==> config.mk <==
export PLATFORM = ihp-sg13g2
export DESIGN_NAME = fp16_align_stage
export DESIGN_NICKNAME = d
export VERILOG_FILES = /design/src/rtl/fp16_align_stage.sv
export SDC_FILE = /design/constraint.sdc
export NUM_CORES = 1
export LEC_CHECK = 0
export ABC_AREA = 1
export BUFFER_PORTS_ARGS = -buffer_cell sg13g2_buf_2
export CAP_MARGIN = 20
export CORE_ASPECT_RATIO = 1.2
export CORE_MARGIN = 22
export CORE_UTILIZATION = 43
export DETAILED_ROUTE_END_ITERATION = 8
export GPL_ROUTABILITY_DRIVEN = 0
export PLACE_DENSITY_LB_ADDON = 0.25
export SETUP_SLACK_MARGIN = 0.4
export SLEW_MARGIN = 20
export SYNTH_ARGS = -nofsm -noshare
export SYNTH_HDL_FRONTEND = slang
export SYNTH_SLANG_ARGS = --single-unit
export TNS_END_PERCENT = 50
==> constraint.sdc <==
create_clock -name clk -period 4.3 [get_ports clk]
set_input_delay 0.215 -clock clk [delete_from_list [all_inputs] [get_ports clk]]
set_output_delay 0.215 -clock clk [all_outputs]
set_load 0.03 [all_outputs]
==> src/rtl/fp16_align_stage.sv <==
// FP16 add/sub operand alignment: order by magnitude, right-shift smaller significand with G/R/S.
// Latency: accept at T, out_valid at T + 2 + ceil(d/SHIFT_STEP); one pair in flight at a time.
// Backpressure: in_ready only in IDLE; result held in DONE until out_ready, IDLE again next cycle.
module fp16_align_stage #(
  parameter int SHIFT_STEP = 1,
  parameter int MAX_SHIFT  = 14
) (
  input  logic        clk,
  input  logic        rst,
  input  logic        in_valid,
  output logic        in_ready,
  input  logic [15:0] a,
  input  logic [15:0] b,
  input  logic        op,
  output logic        out_valid,
  input  logic        out_ready,
  output logic [4:0]  big_exp,
  output logic [10:0] big_mant,
  output logic [13:0] small_mant,
  output logic        res_sign,
  output logic        eff_sub,
  output logic        swapped,
  output logic        special,
  output logic        is_nan
);

  localparam logic [1:0] S_IDLE  = 2'd0;
  localparam logic [1:0] S_CMP   = 2'd1;
  localparam logic [1:0] S_SHIFT = 2'd2;
  localparam logic [1:0] S_DONE  = 2'd3;

  localparam logic [4:0] C_STEP = 5'(SHIFT_STEP);
  localparam logic [4:0] C_MAX  = 5'(MAX_SHIFT);

  logic [1:0]  r_state;
  logic [15:0] r_a;
  logic [15:0] r_b;
  logic        r_op;
  logic [4:0]  r_rem;
  logic [4:0]  r_big_exp;
  logic [10:0] r_big_mant;
  logic [13:0] r_small_mant;
  logic        r_res_sign;
  logic        r_eff_sub;
  logic        r_swapped;
  logic        r_special;
  logic        r_is_nan;

  // Operand decode of the captured pair (used in COMPARE only).
  logic        w_a_sign, w_b_sign;
  logic        w_a_hid, w_b_hid;
  logic [4:0]  w_a_eexp, w_b_eexp;
  logic [14:0] w_a_key, w_b_key;
  logic        w_a_big;
  logic [4:0]  w_big_eexp, w_sml_eexp;
  logic [4:0]  w_diff, w_d;
  logic [10:0] w_big_mant;
  logic [13:0] w_sml_load;
  logic        w_a_max, w_b_max;
  logic        w_a_inf, w_b_inf, w_a_nan, w_b_nan;
  logic        w_special, w_eff_sub, w_is_nan;
  logic        w_res_sign;

  assign w_a_sign = r_a[15];
  assign w_b_sign = r_b[15] ^ r_op;

  // Denormals (and zero) behave as exponent 1 with no hidden bit.
  assign w_a_hid  = |r_a[14:10];
  assign w_b_hid  = |r_b[14:10];
  assign w_a_eexp = w_a_hid ? r_a[14:10] : 5'd1;
  assign w_b_eexp = w_b_hid ? r_b[14:10] : 5'd1;

  // Ties favour A so that an exact match never reports a swap.
  assign w_a_key  = {w_a_eexp, r_a[9:0]};
  assign w_b_key  = {w_b_eexp, r_b[9:0]};
  assign w_a_big  = (w_a_key >= w_b_key);

  assign w_big_eexp = w_a_big ? w_a_eexp : w_b_eexp;
  assign w_sml_eexp = w_a_big ? w_b_eexp : w_a_eexp;
  assign w_diff     = w_big_eexp - w_sml_eexp;
  assign w_d        = (w_diff >= C_MAX) ? C_MAX : w_diff;

  assign w_big_mant = w_a_big ? {w_a_hid, r_a[9:0]} : {w_b_hid, r_b[9:0]};
  assign w_sml_load = w_a_big ? {w_b_hid, r_b[9:0], 3'b000} : {w_a_hid, r_a[9:0], 3'b000};

  assign w_a_max   = &r_a[14:10];
  assign w_b_max   = &r_b[14:10];
  assign w_a_inf   = w_a_max & ~(|r_a[9:0]);
  assign w_b_inf   = w_b_max & ~(|r_b[9:0]);
  assign w_a_nan   = w_a_max & (|r_a[9:0]);
  assign w_b_nan   = w_b_max & (|r_b[9:0]);
  assign w_special = w_a_max | w_b_max;
  assign w_eff_sub = w_a_sign ^ w_b_sign;
  assign w_is_nan  = w_a_nan | w_b_nan | (w_a_inf & w_b_inf & w_eff_sub);

  // Result sign: NaN reports 0, an infinity dictates its own sign, exact cancellation is +0.
  always_comb begin
    w_res_sign = w_a_big ? w_a_sign : w_b_sign;
    if (w_is_nan) begin
      w_res_sign = 1'b0;
    end else if (w_a_inf) begin
      w_res_sign = w_a_sign;
    end else if (w_b_inf) begin
      w_res_sign = w_b_sign;
    end else if (w_eff_sub && (r_a[14:0] == r_b[14:0])) begin
      w_res_sign = 1'b0;
    end
  end

  // One alignment step: shift by min(step, remaining) and fold every lost bit into S.
  logic [4:0]  w_amt;
  logic [13:0] w_mask;
  logic        w_lost;
  logic [13:0] w_shifted;

  assign w_amt     = (r_rem > C_STEP) ? C_STEP : r_rem;
  assign w_mask    = (14'd1 << w_amt) - 14'd1;
  assign w_lost    = |(r_small_mant & w_mask);
  assign w_shifted = (r_small_mant >> w_amt) | {13'd0, w_lost};

  // Control FSM plus operand capture and aligned-result registers.
  always_ff @(posedge clk) begin
    if (rst) begin
      r_state      <= S_IDLE;
      r_a          <= 16'd0;
      r_b          <= 16'd0;
      r_op         <= 1'b0;
      r_rem        <= 5'd0;
      r_big_exp    <= 5'd0;
      r_big_mant   <= 11'd0;
      r_small_mant <= 14'd0;
      r_res_sign   <= 1'b0;
      r_eff_sub    <= 1'b0;
      r_swapped    <= 1'b0;
      r_special    <= 1'b0;
      r_is_nan     <= 1'b0;
    end else begin
      case (r_state)
        S_IDLE: begin
          if (in_valid) begin
            r_a     <= a;
            r_b     <= b;
            r_op    <= op;
            r_state <= S_CMP;
          end
        end
        S_CMP: begin
          r_big_exp    <= w_big_eexp;
          r_big_mant   <= w_big_mant;
          r_small_mant <= w_sml_load;
          r_res_sign   <= w_res_sign;
          r_eff_sub    <= w_eff_sub;
          r_swapped    <= ~w_a_big;
          r_special    <= w_special;
          r_is_nan     <= w_is_nan;
          r_rem        <= w_d;
          r_state      <= (w_special || (w_d == 5'd0)) ? S_DONE : S_SHIFT;
        end
        S_SHIFT: begin
          r_small_mant <= w_shifted;
          r_rem        <= r_rem - w_amt;
          if (r_rem == w_amt) begin
            r_state <= S_DONE;
          end
        end
        S_DONE: begin
          if (out_ready) begin
            r_state <= S_IDLE;
          end
        end
        default: r_state <= S_IDLE;
      endcase
    end
  end

  assign in_ready   = (r_state == S_IDLE);
  assign out_valid  = (r_state == S_DONE);
  assign big_exp    = r_big_exp;
  assign big_mant   = r_big_mant;
  assign small_mant = r_small_mant;
  assign res_sign   = r_res_sign;
  assign eff_sub    = r_eff_sub;
  assign swapped    = r_swapped;
  assign special    = r_special;
  assign is_nan     = r_is_nan;

endmodule

# After elaboration in Yosys (flattened, before gate mapping)
# Cells that the tools add are included.
[totals] reg_bits=75 latch_bits=0 ram_bits=0 romBits=0 in_bits=37 output_inout_bits=37 wordCells=79 n_memories=0
[op_classes] addsub=3 n_mul=0 div=0 order_cmp=3 n_eq_ne=8 shift=2 muxes=20 bitwise=16 reduce_logical=14
[ops] cell="5-bit two-way mux" count=6
[ops] cell="14-bit one-hot mux with 2 select lines" count=1
[ops] cell="10-bit OR reduction" count=2
[ops] cell="15-bit equality test" count=1
[ops] cell="15-bit greater-or-equal comparator" count=1
[ops] cell="14-bit bitwise AND" count=1
[ops] cell="14-bit two-way mux" count=1
[ops] cell="14-bit by 1-bit bitwise OR with 14-bit output" count=1
[ops] cell="14-bit OR reduction" count=1
[ops] cell="1-bit by 5-bit << shifter with 14-bit output (first input constant)" count=1
[ops] cell="14-bit by 5-bit >> shifter with 14-bit output" count=1
[ops] cell="14-bit by 1-bit subtractor with 14-bit output (second input constant)" count=1
[ops] cell="11-bit two-way mux" count=1
[ops] cell="5-bit one-hot mux with 2 select lines" count=1
[ops] cell="5-bit AND reduction" count=2
[ops] cell="5-bit OR reduction" count=2
[ops] cell="5-bit subtractor" count=2
[ops] cell="2-bit one-hot mux with 4 select lines" count=1
[ops] cell="1-bit bitwise AND" count=6
[ops] cell="1-bit two-way mux" count=6
[ops] cell="2-bit two-way mux" count=3
[ops] cell="5-bit equality test" count=1
[ops] cell="5-bit by 4-bit greater-or-equal comparator with 1-bit output (second input constant)" count=1
[ops] cell="5-bit by 1-bit > comparator with 1-bit output (second input constant)" count=1
[ops] cell="other kinds (14)" count=21

# Longest topological paths before layout
# Gate-level depths: netlist of run 1.
[logic_depth] depth_word=11 mapped_depth=30 ltp_nobuf=30

# Worst setup path before layout of run 1
# No wires, ideal clock.
[synth_path] path_kind="flip-flop to flip-flop" startpoint="reg r_a[1]" endpoint="reg r_state[0]" setup_time_ns=0.120 arrival_ns=1.647 required_time_ns=4.180 setup_slack_ns=2.533 stages_incl_launch_ff=30 path_buffers=0 period_less_slack_ns=1.767 path_cell_list="dfrbpq_1 -> inv_4 -> nor2_2 -> nor2_2 -> nand2_2 -> nand2_1 -> nand2_2 -> nand2_2 -> nand2_2 -> nand2_2 -> nand2_2 -> nand2_1 -> nand2_2 -> nand2_2 -> nand2_2 -> nand2_2 -> nand2_2 -> nand2_2 -> nand3_1 -> nand2_2 -> nand2_2 -> nand2_2 -> nand3_1 -> nand2_2 -> nand3_1 -> nor2_2 -> nand2_2 -> nand2_2 -> nand2_2 -> a21oi_2"
[synth_via] elab_chain_cells=9 word_cells_on_any_way=10 cone_classes="add/sub: 1; order compare: 2; mux: 5; reduce/logical: 2"
[synth_rtl] element="from (decl)" line_no="36" text="logic [15:0] r_a;"
[synth_rtl] element="from (signal assigned)" line_no="125" text="r_a <= 16'd0;"
[synth_rtl] element="from (signal assigned)" line_no="141" text="r_a <= a;"
[synth_rtl] element="15-bit greater-or-equal comparator (*)" line_no="76" text="assign w_a_big = (w_a_key >= w_b_key);"
[synth_rtl] element="5-bit two-way mux (on tied branches)" line_no="78, 79"
[synth_rtl] element="5-bit subtractor (*)" line_no="80" text="assign w_diff = w_big_eexp - w_sml_eexp;"
[synth_rtl] element="5-bit by 4-bit greater-or-equal comparator with 1-bit output" line_no="81" text="assign w_d = (w_diff >= C_MAX) ? C_MAX : w_diff;"
[synth_rtl] element="5-bit two-way mux (*)" line_no="81"
[synth_rtl] element="5-bit zero test (*)" line_no="157" text="r_state <= (w_special || (w_d == 5'd0)) ? S_DONE : S_SHIFT;"
[synth_rtl] element="1-bit logical OR (*)" line_no="157"
[synth_rtl] element="1-bit two-way mux (*)" line_no="157"
[synth_rtl] element="2-bit one-hot mux with 4 select lines (*)" line_no="138" text="case (r_state)"
[synth_rtl] element="to (signal assigned)" line_no="157"
[synth_rtl] element="to (decl)" line_no="35" text="logic [1:0] r_state;"
# Every way passes the cells marked *; elsewhere a longest branch is shown, timed or not.
# A chain may end at the register's enable or synchronous reset.

# Final worst setup path of run 1
[layout_path] startpoint="reg r_b[10]" endpoint="reg r_state[0]"
[layout_via] elab_chain_cells=11 word_cells_on_any_way=14 cone_classes="add/sub: 1; order compare: 2; mux: 6; bitwise: 1; reduce/logical: 4"
[layout_rtl] element="from (decl)" line_no="37" text="logic [15:0] r_b;"
[layout_rtl] element="from (signal assigned)" line_no="126" text="r_b <= 16'd0;"
[layout_rtl] element="from (signal assigned)" line_no="142" text="r_b <= b;"
[layout_rtl] element="5-bit OR reduction" line_no="69" text="assign w_b_hid = |r_b[14:10];"
[layout_rtl] element="5-bit two-way mux" line_no="71" text="assign w_b_eexp = w_b_hid ? r_b[14:10] : 5'd1;"
[layout_rtl] element="15-bit greater-or-equal comparator" line_no="76"
[layout_rtl] element="5-bit two-way mux (on tied branches)" line_no="78, 79"
[layout_rtl] element="5-bit subtractor" line_no="80"
[layout_rtl] element="5-bit by 4-bit greater-or-equal comparator with 1-bit output" line_no="81"
[layout_rtl] element="5-bit two-way mux" line_no="81"
[layout_rtl] element="5-bit zero test" line_no="157"
[layout_rtl] element="1-bit logical OR (*)" line_no="157"
[layout_rtl] element="1-bit two-way mux (*)" line_no="157"
[layout_rtl] element="2-bit one-hot mux with 4 select lines (*)" line_no="138"
# Marks and branches as above.

==> results.toml, run 1 <==
[sta]
min_period_ns = 2.22
rsz0062_at_grt = "no"
hold_ws_ns = 0.0837
fmax_mhz = 450
drv_fanout = 1
period_share = 0.517
setup-violations-final = 0
finClkSkew_ns = 0.00874
slew_violations = 0
tightest_slew_ns = 0.346
finalSetupTns_ns = 0
slew_headroom = 0.862
hold_violations = 0

[critical_path]
worstPathRequired_ns = 4.48
cp.arrival_ns = 2.40
endpoint_kind = "flip-flop"
start_kind = "flip-flop"
crit_top_cell = "nand2_2"
cp_cell_sequence = "nor2_2, nand4_1, inv_2, nor2_2, xor2_1, a21oi_2, nand2_2, nand2_2, nand2_2, nand2_2, buf_1, nand2b_1, o21ai_1, nand2_2, nand2_2, nand3_1, nand2_2, nand3_1, nor2_2, nand2_2, nand2_2, nand2_2, a21oi_2"
cp_slowest_cell = "nand4_1"
crit_path_max_incr_delay_ns = 0.23
critical_path.max_fanout = 8
crit_family = "simple AND/OR/NAND/NOR gates"
worstSetupPathType = "reg -> reg"
crit_buf_inv = 2

[place]
dpl.cell_count = 672
dp_hpwl_um = 12900
io_buffers = 73

[synth]
synth_area_leaders = "dfrbpq_1, o21ai_1, a21oi_1, inv_1, nand2_2"
ys_top_cells_by_count = "o21ai_1, a21oi_1, dfrbpq_1"
synth.most_common_cell = "o21ai_1"
netlist_area_um2 = 7560
ys_seq_area_frac = 0.486
yosys_warnings = 1
ys_ff_latch = 75
synth_cell_types = 29
synthFlopType = "dfrbpq_1"
synth.largest_area_cell = "dfrbpq_1"
synth_area_per_cell_um2 = 14.7
netlist.area_leader.share = 0.486
syn_inst = 515

[floorplanning]
core.rowCount = 38
dieArea_um2 = 31200
n_tap_cell = 0
initial_utilization = 0.437
die_h_um = 189
core_region_area_um2 = 17300
fp.dieW_um = 165
ios = 74

[clocking]
clk-insertion-delay-late_ns = 0.30
cts_hold_buf = 0
postCtsSetupRepairBufs = 0
cts-root-buf = "buf_8"
ctsResizeCount = 0
clkSinkCount = 75
numCtsBuffers = 17
path_clk_slew_ns = 0.03
htreeDepth = 4
clock_path_buffers = 2
cts_tree = "built"

[power]
vdd_drop_max_v = 0.00646
leakage_nw = 535
p_total_w = 0.00342
power_density_nw_per_um2 = 357

[layout]
fin_cells = 694
antennaDiodeCount = 0
nets = 728
area_growth_pct = 26.5
drive_above_1_share = 0.210

[run_status]
violations = "fanout limit"
status = "finished, violations left"

[global_routing]
grt_busiest_layer = "Metal2"
antenna_found_initial = 0
grt_first_pass_wirelength_um = 25000
grt_use_total = 0.0713
metal3_usage = 0.114
grt_pass1_vias = 3983
metal2_usage = 0.177
use_metal4 = 0.000288
grt_remaining_overflow = 0
grt_max_degree = 17

[route]
drt_iter0_drc = 244
routed_wl_um = 15700
antenna_left = 0
drc_errors = 0
drtPass1Iterations = 4
via_per_inst = 5.62
num_vias = 3897
avgRoutedWirePerCell_um = 22.6

[job]
maxCapViolCount = 0

[hold_path]
min-delay-path-class = "in -> reg"
metal layers:
layer	vias to the layer above	wire length (µm)
Metal1	2090	-
Metal2	1702	8030
Metal3	100	7190
Metal4	5	470
Metal5	-	15
sequential cells by signal (all words and copies together) (netlist names):
name	cells
big_exp	5
big_mant	11
eff_sub	1
is_nan	1
r_a	16
r_b	16
r_op	1
r_rem	5
r_state	2
res_sign	1
small_mant	14
special	1
swapped	1
layout by cell type (no fill, tap or decap), types with 4 or more instances in the layout:
cell | synthesis | final
xnor2_1 | 4 | 4
a21oi_1 | 79 | 79
nand2_1 | 28 | 28
nand2_2 | 24 | 24
nor2_2 | 11 | 11
nor2_1 | 33 | 33
tiehi | 1 | 75
buf_2 | 0 | 73
o21ai_1 | 83 | 83
a221oi_1 | 15 | 15
nand3_1 | 13 | 13
inv_1 | 67 | 72
inv_4 | 6 | 6
dfrbpq_1 | 75 | 75
nor4_1 | 6 | 6
buf_1 | 21 | 34
nand2b_1 | 4 | 4
buf_16 | 0 | 16
a22oi_1 | 8 | 8
inv_2 | 10 | 10
nand4_1 | 9 | 9
power breakdown:
part / switching [W] / internal (W)
clock: 0.000227 / 0.000560
sequential: 0.000101 / 0.00124
combinational: 0.000863 / 0.000429
cells by family (layout without fill, tap and decap cells):
logic type	Yosys count	in the layout	share of synthesized area
flip-flops	75	75	0.486
other	1	75	0.000960
buffers and inverters	107	212	0.0960
AND/OR/NAND/NOR	137	137	0.163
XOR/XNOR	6	6	0.0115
AO/OA/AOI/OAI	189	189	0.242
final timing paths:
path	startpoint	endpoint	slack (ns)	cells past startpoint
worst min-delay path	rst	small_mant[2]	0.08	2
worst min register to register	r_rem[4]	r_rem[4]	0.28	2
worst max-delay path	r_b[10]	r_state[0]	2.08	23
worst max register to register	r_b[10]	r_state[0]	2.08	23
stage by stage:
step | worst slack (ns) | instance area (µm²) | utilization
floorplan | 2.53 | 8100 | -
global placement | 2.18 | 8780 | 0.507
detailed placement | 2.10 | 8780 | 0.507
CTS | 2.09 | 9560 | 0.552
global route | 1.84 | 9560 | 0.552
finish | 2.08 | 9560 | 0.552
layout make-up:
cell class	count	area, µm²
multi-input combinational	332	3150
inverter	83	503
clock inverter	5	27.2
sequential	75	3670
timing repair buffer	107	909
clock buffer	17	749
fill	988	7750
tie	75	544
Power figures use the tool's default switching activity.
==> run 2: changes to the inputs <==
- clock period: 4.3 -> 1.8 ns (I/O delays scaled with it)
==> run 2 against run 1 <==
Effect of this change:
- critical endpoint unchanged
- global-route usage increased by 0.60 points
- the flow finishes with violations (fanout limit, setup timing)
- flip-flop and latch count unchanged
- cell area increased by 13%
- via count increased by 14%
- register-to-register slack got worse by 2.2 ns
- count of clock-buffer cells in the layout increased by 9
- combinational power increased to 3.1 times the previous value
- critical path type unchanged
==> results.toml, run 2 (synthesis results as in run 1) <==
[layout]
layout_commonest_cell = "buf_1"
area_growth_pct = 42.5
fillers = 930
fin_area_um2 = 10800
antennaDiodeCount = 0
nets = 837
final_cell_mix = "buf_1, o21ai_1, buf_2"
drive_above_1_share = 0.213

[floorplanning]
dieArea_um2 = 31200
core.rowCount = 38
core_region_area_um2 = 17300
ios = 74
die_h_um = 189
fp.dieW_um = 165
n_tap_cell = 0
initial_utilization = 0.437

[power]
power_density_nw_per_um2 = 847
vdd_drop_max_v = 0.0131
leakage_nw = 475
p_total_w = 0.00912

[place]
dp_hpwl_um = 13600
io_buffers = 73
place_area_um2 = 9300
preCtsSetupSlack_ns = -0.156

[global_routing]
grt_first_pass_wirelength_um = 27200
grt_use_total = 0.0773
grt_pass1_vias = 4413
grt_max_degree = 17
antenna_found_initial = 0
grt_remaining_overflow = 0

[route]
route.metal4.wl_um = 949
drt_iter0_drc = 251
metal2_length_um = 8780
wl_metal3_um = 7650
routed_wl_um = 17400
avgRoutedWirePerCell_um = 21.4
drtPass1Iterations = 4
via_per_inst = 5.46
antenna_left = 0
num_vias = 4435
drc_errors = 0

[critical_path]
crit_path_max_incr_delay_ns = 0.18
worstPathRequired_ns = 1.97
cp.arrival_ns = 2.13
start_kind = "flip-flop"
cp_slowest_cell = "dfrbpq_1"
critical_path.max_fanout = 7
worstSetupPathType = "reg -> reg"
crit_top_cell = "nand2_2"
endpoint_kind = "flip-flop"
cp_cell_sequence = "nor2_2, nand4_1, inv_1, nor2_2, xor2_1, a21oi_2, nand2_2, nand2_2, nand2_2, nand2_2, nand2_2, nand3_1, buf_1, buf_1, xnor2_1, nor2_1, nand2_2, nand2_2, nand2_2, nand2_2, nand2_2, a21oi_2"

[hold_path]
min-delay-path-class = "in -> reg"

[sta]
tightest_slew_ns = 0.311
finClkSkew_ns = 0.00479
hold_violations = 0
period_share = 1.09
hold_ws_ns = 0.0118
finalSetupTns_ns = -0.609
slew_headroom = 0.876
fmax_mhz = 511
slew_violations = 0
setup_slack_ns = -0.158
rsz0062_at_grt = "yes"
min_period_ns = 1.96
drv_fanout = 1
setup-violations-final = 8

[clocking]
path_clk_slew_ns = 0.03
numCtsBuffers = 17
clk-insertion-delay-late_ns = 0.30
cts_tree = "built"
clock_path_buffers = 2
clkSinkCount = 75
cts-root-buf = "buf_8"
htreeDepth = 4

[run_status]
status = "finished, violations left"
violations = "fanout limit, setup timing"

[job]
maxCapViolCount = 0
==> run 2: metrics by stage <==
stage               instances  utilization
floorplan                 589            -
global placement          737        0.537
detailed placement        737        0.537
CTS                       806        0.617
global route              812        0.623
finish                    812        0.623
==> run 2: timing repair <==
item | in CTS | in global routing
resized for setup | 11 | 12
setup buffers | 15 | 6
pin swaps | 5 | 4
hold buffers | 23 | 0
setup endpoints to repair | 33 | 36
cloned | 0 | 0
endpoints found under the hold margin | 25 | 0
==> run 2: path summary, 6_finish.rpt <==
path / from / endpoint / slack, ns / depth (start not counted)
min: a[11] / r_a[11] / 0.01 / 3
max reg2reg: r_a[10] / r_state[0] / -0.16 / 22
min reg2reg: r_rem[4] / r_rem[4] / 0.28 / 2
max: r_a[10] / r_state[0] / -0.16 / 22
==> run 2: metal layers <==
metal,global-route usage,share of wire
Metal4,0.00317,0.055
Metal3,0.122,0.44
Metal2,0.191,0.51
Metal5,0,0
==> run 2: area by class of cell <==
class	count	area [µm²]	area share
Sequential cell	75	3680	0.341
Multi-Input combinational cell	332	3210	0.298
Timing Repair Buffer	216	1990	0.185
Clock buffer	26	815	0.0756
Tie cell	75	544	0.0505
Inverter	83	510	0.0473
Clock inverter	5	27.2	0.00253
==> run 2: worst max-delay path: cells and delay by family (launching register included) <==
kind	cells	cell delay, ns
AO/OA/AOI/OAI	2	0.11
XOR/XNOR	2	0.24
buffers and inverters	3	0.27
flip-flops	1	0.18
AND/OR/NAND/NOR	15	1.00
==> run 2: where the power goes <==
group / total, W / internal [W] / switching (W)
Combinational: 0.00399 / 0.00161 / 0.00237
Clock: 0.00197 / 0.00139 / 0.000575
Sequential: 0.00317 / 0.00296 / 0.000215
Total: 0.00912 / 0.00596 / 0.00316
==> run 3: changes to the inputs <==
- CORE_UTILIZATION: 43 -> 52
==> run 3 against run 2 <==
Effect of this change:
- the flow still finishes with violations (fanout limit, setup timing)
- power is 5.1% higher
- via count is 9.8% higher
- maximum frequency is 8.4% lower
- critical path depth is 3 lower
- final cell count is 4.8% higher
- sequential power hardly changed
- cell area is 4.8% higher
- clock skew is 0.0038 ns higher
- first-iteration DRC count is 34% higher
- routed wire length is 16% higher
- critical path type unchanged
- largest cell class unchanged
- largest power group unchanged
- highest routed layer is now Metal5
==> results.toml, run 3 (synthesis results as in run 1) <==
[sta]
drv_fanout = 1
period_share = 1.19
slew_violations = 0
setup_slack_ns = -0.336
tightest_slew_ns = 0.355
setup-violations-final = 12
hold_ws_ns = 0.0346
finClkSkew_ns = 0.00855
rsz0062_at_grt = "yes"
min_period_ns = 2.14
slew_headroom = 0.859
fmax_mhz = 468
hold_violations = 0

[critical_path]
crit_start = "r_a[2]"
start_kind = "flip-flop"
cp_cell_sequence = "inv_4, a22oi_1, buf_1, buf_1, buf_2, buf_2, buf_2, buf_2, buf_1, buf_1, buf_1, buf_1, buf_1, buf_1, nand4_1, nor4_2, a221oi_1, a221oi_1, o21ai_1"
crit_end = "res_sign"
cp_slowest_cell = "a221oi_1"
reg2reg_depth = 19
worstPathRequired_ns = 2.00
crit_path_max_incr_delay_ns = 0.27
reg2reg_slack_ns = -0.34
r2r_start = "r_a[2]"
cp.arrival_ns = 2.34
crit_buf_inv = 13
crit_family = "buffers and inverters"
endpoint_kind = "flip-flop"
critical_path.max_fanout = 3
crit_top_cell = "buf_1"
reg2reg_to = "res_sign"
cp.depth = 19
worstSetupPathType = "reg -> reg"

[place]
preCtsSetupSlack_ns = -0.191
io_buffers = 73
dp_hpwl_um = 13000
place_area_um2 = 9240
dpl.cell_count = 730

[power]
combPwrFrac = 0.543
vdd_drop_max_v = 0.0195
p_sw_w = 0.00352
seqPwrFrac = 0.332
power_density_nw_per_um2 = 849
p_clk_frac = 0.125
p_int_w = 0.00607
leakage_nw = 280
swShare = 0.367

[layout]
utilization = 0.799
layout_commonest_cell = "buf_1"
fin_area_um2 = 11300
drive_above_1_share = 0.259
fillers = 520
multi_input_area_um2 = 3340
area_growth_pct = 49.4
ff_latch_area_um2 = 3690
final_cell_mix = "buf_1, buf_2, o21ai_1"
nets = 876
antennaDiodeCount = 0
fin_cells = 851

[global_routing]
grt_use_total = 0.0929
grt_max_degree = 17
grt_remaining_overflow = 0
grt_pass1_vias = 4443
antenna_found_initial = 0
grt_first_pass_wirelength_um = 28300

[clocking]
cts_tree = "built"
clock_path_buffers = 2
path_clk_slew_ns = 0.03
cts-root-buf = "buf_4"
htreeDepth = 4
numCtsBuffers = 17
clk-insertion-delay-late_ns = 0.34
clkSinkCount = 75

[floorplanning]
dieArea_um2 = 27100
ios = 74
n_tap_cell = 0
core_region_area_um2 = 14100
die_h_um = 176
core.rowCount = 34
initial_utilization = 0.535
fp.dieW_um = 154

[route]
num_vias = 4870
drc_errors = 0
drtPass1Iterations = 5
via_per_inst = 5.72
routed_wl_um = 20100
drt_iter0_drc = 336
antenna_left = 0
avgRoutedWirePerCell_um = 23.7

[run_status]
status = "finished, violations left"
violations = "fanout limit, setup timing"

[hold_path]
min-delay-path-class = "in -> reg"

[job]
maxCapViolCount = 0
[run 3: cell types whose count changed in the layout (fill, tap and decap cells not counted), sizes merged]
cell         delta
buf            +27
dlygate4sd3    +12
[run 3: through the flow]
stage	total power [W]	TNS [ns]
global placement	0.00646	-0.197
finish	0.00959	-1.45
global route	0.0101	-3.80
detailed placement	0.00657	-0.651
floorplan	0.00554	0
CTS	0.00816	-0.210
[run 3: cell type report]
type                            instances  share of cell area
Sequential cell                        75               0.327
Timing Repair Buffer                  255               0.239
Inverter                               83              0.0472
Multi-Input combinational cell        332               0.296
Clock inverter                          5             0.00241
Tie cell                               75              0.0482
Clock buffer                           26              0.0405
[run 3: worst min-delay path: cells and delay by family]
family	cells	cell delay [ns]
and+or+nand+nor	2	0.12
buffers and inverters	1	0.08
AOI/OAI and AO/OA	1	0.05
[run 3: worst min-delay path by stage]
| stage | from | end | cells past startpoint |
|---|---|---|---|
| 2_1_floorplan | rst | small_mant[12] | 2 |
| 3_3_place_gp | rst | small_mant[13] | 2 |
| 3_5_place_dp | rst | small_mant[13] | 2 |
| 4_1_cts | rst | special | 4 |
| 5_1_grt | rst | special | 4 |
| 6_report | rst | special | 4 |
[run 3: power groups by stage]
stage                     Sequential [W]  Combinational [W]  Clock (W)
final                            0.00318            0.00521    0.00120
after CTS                        0.00317            0.00378    0.00121
after detailed placement         0.00319            0.00338          0
after floorplan                  0.00339            0.00215          0
after global routing             0.00322            0.00557    0.00128
after global placement           0.00317            0.00328          0
[run 3: what timing repair did]
| item | in CTS | in global routing |
|---|---|---|
| pin swaps | 5 | 29 |
| cloned | 0 | 0 |
| setup buffers | 42 | 13 |
| hold buffers | 35 | 0 |
| endpoints found under the hold margin | 38 | 0 |
| setup endpoints to repair | 34 | 36 |
| resized for setup | 15 | 76 |
[run 3: metal layers]
| metal | up-vias | wire [µm] | track usage |
|---|---|---|---|
| Metal1 | 2388 | - | - |
| Metal2 | 2165 | 9900 | 0.240 |
| Metal3 | 312 | 8100 | 0.140 |
| Metal4 | 5 | 2080 | 0.00443 |
| Metal5 | - | 57 | 0 |
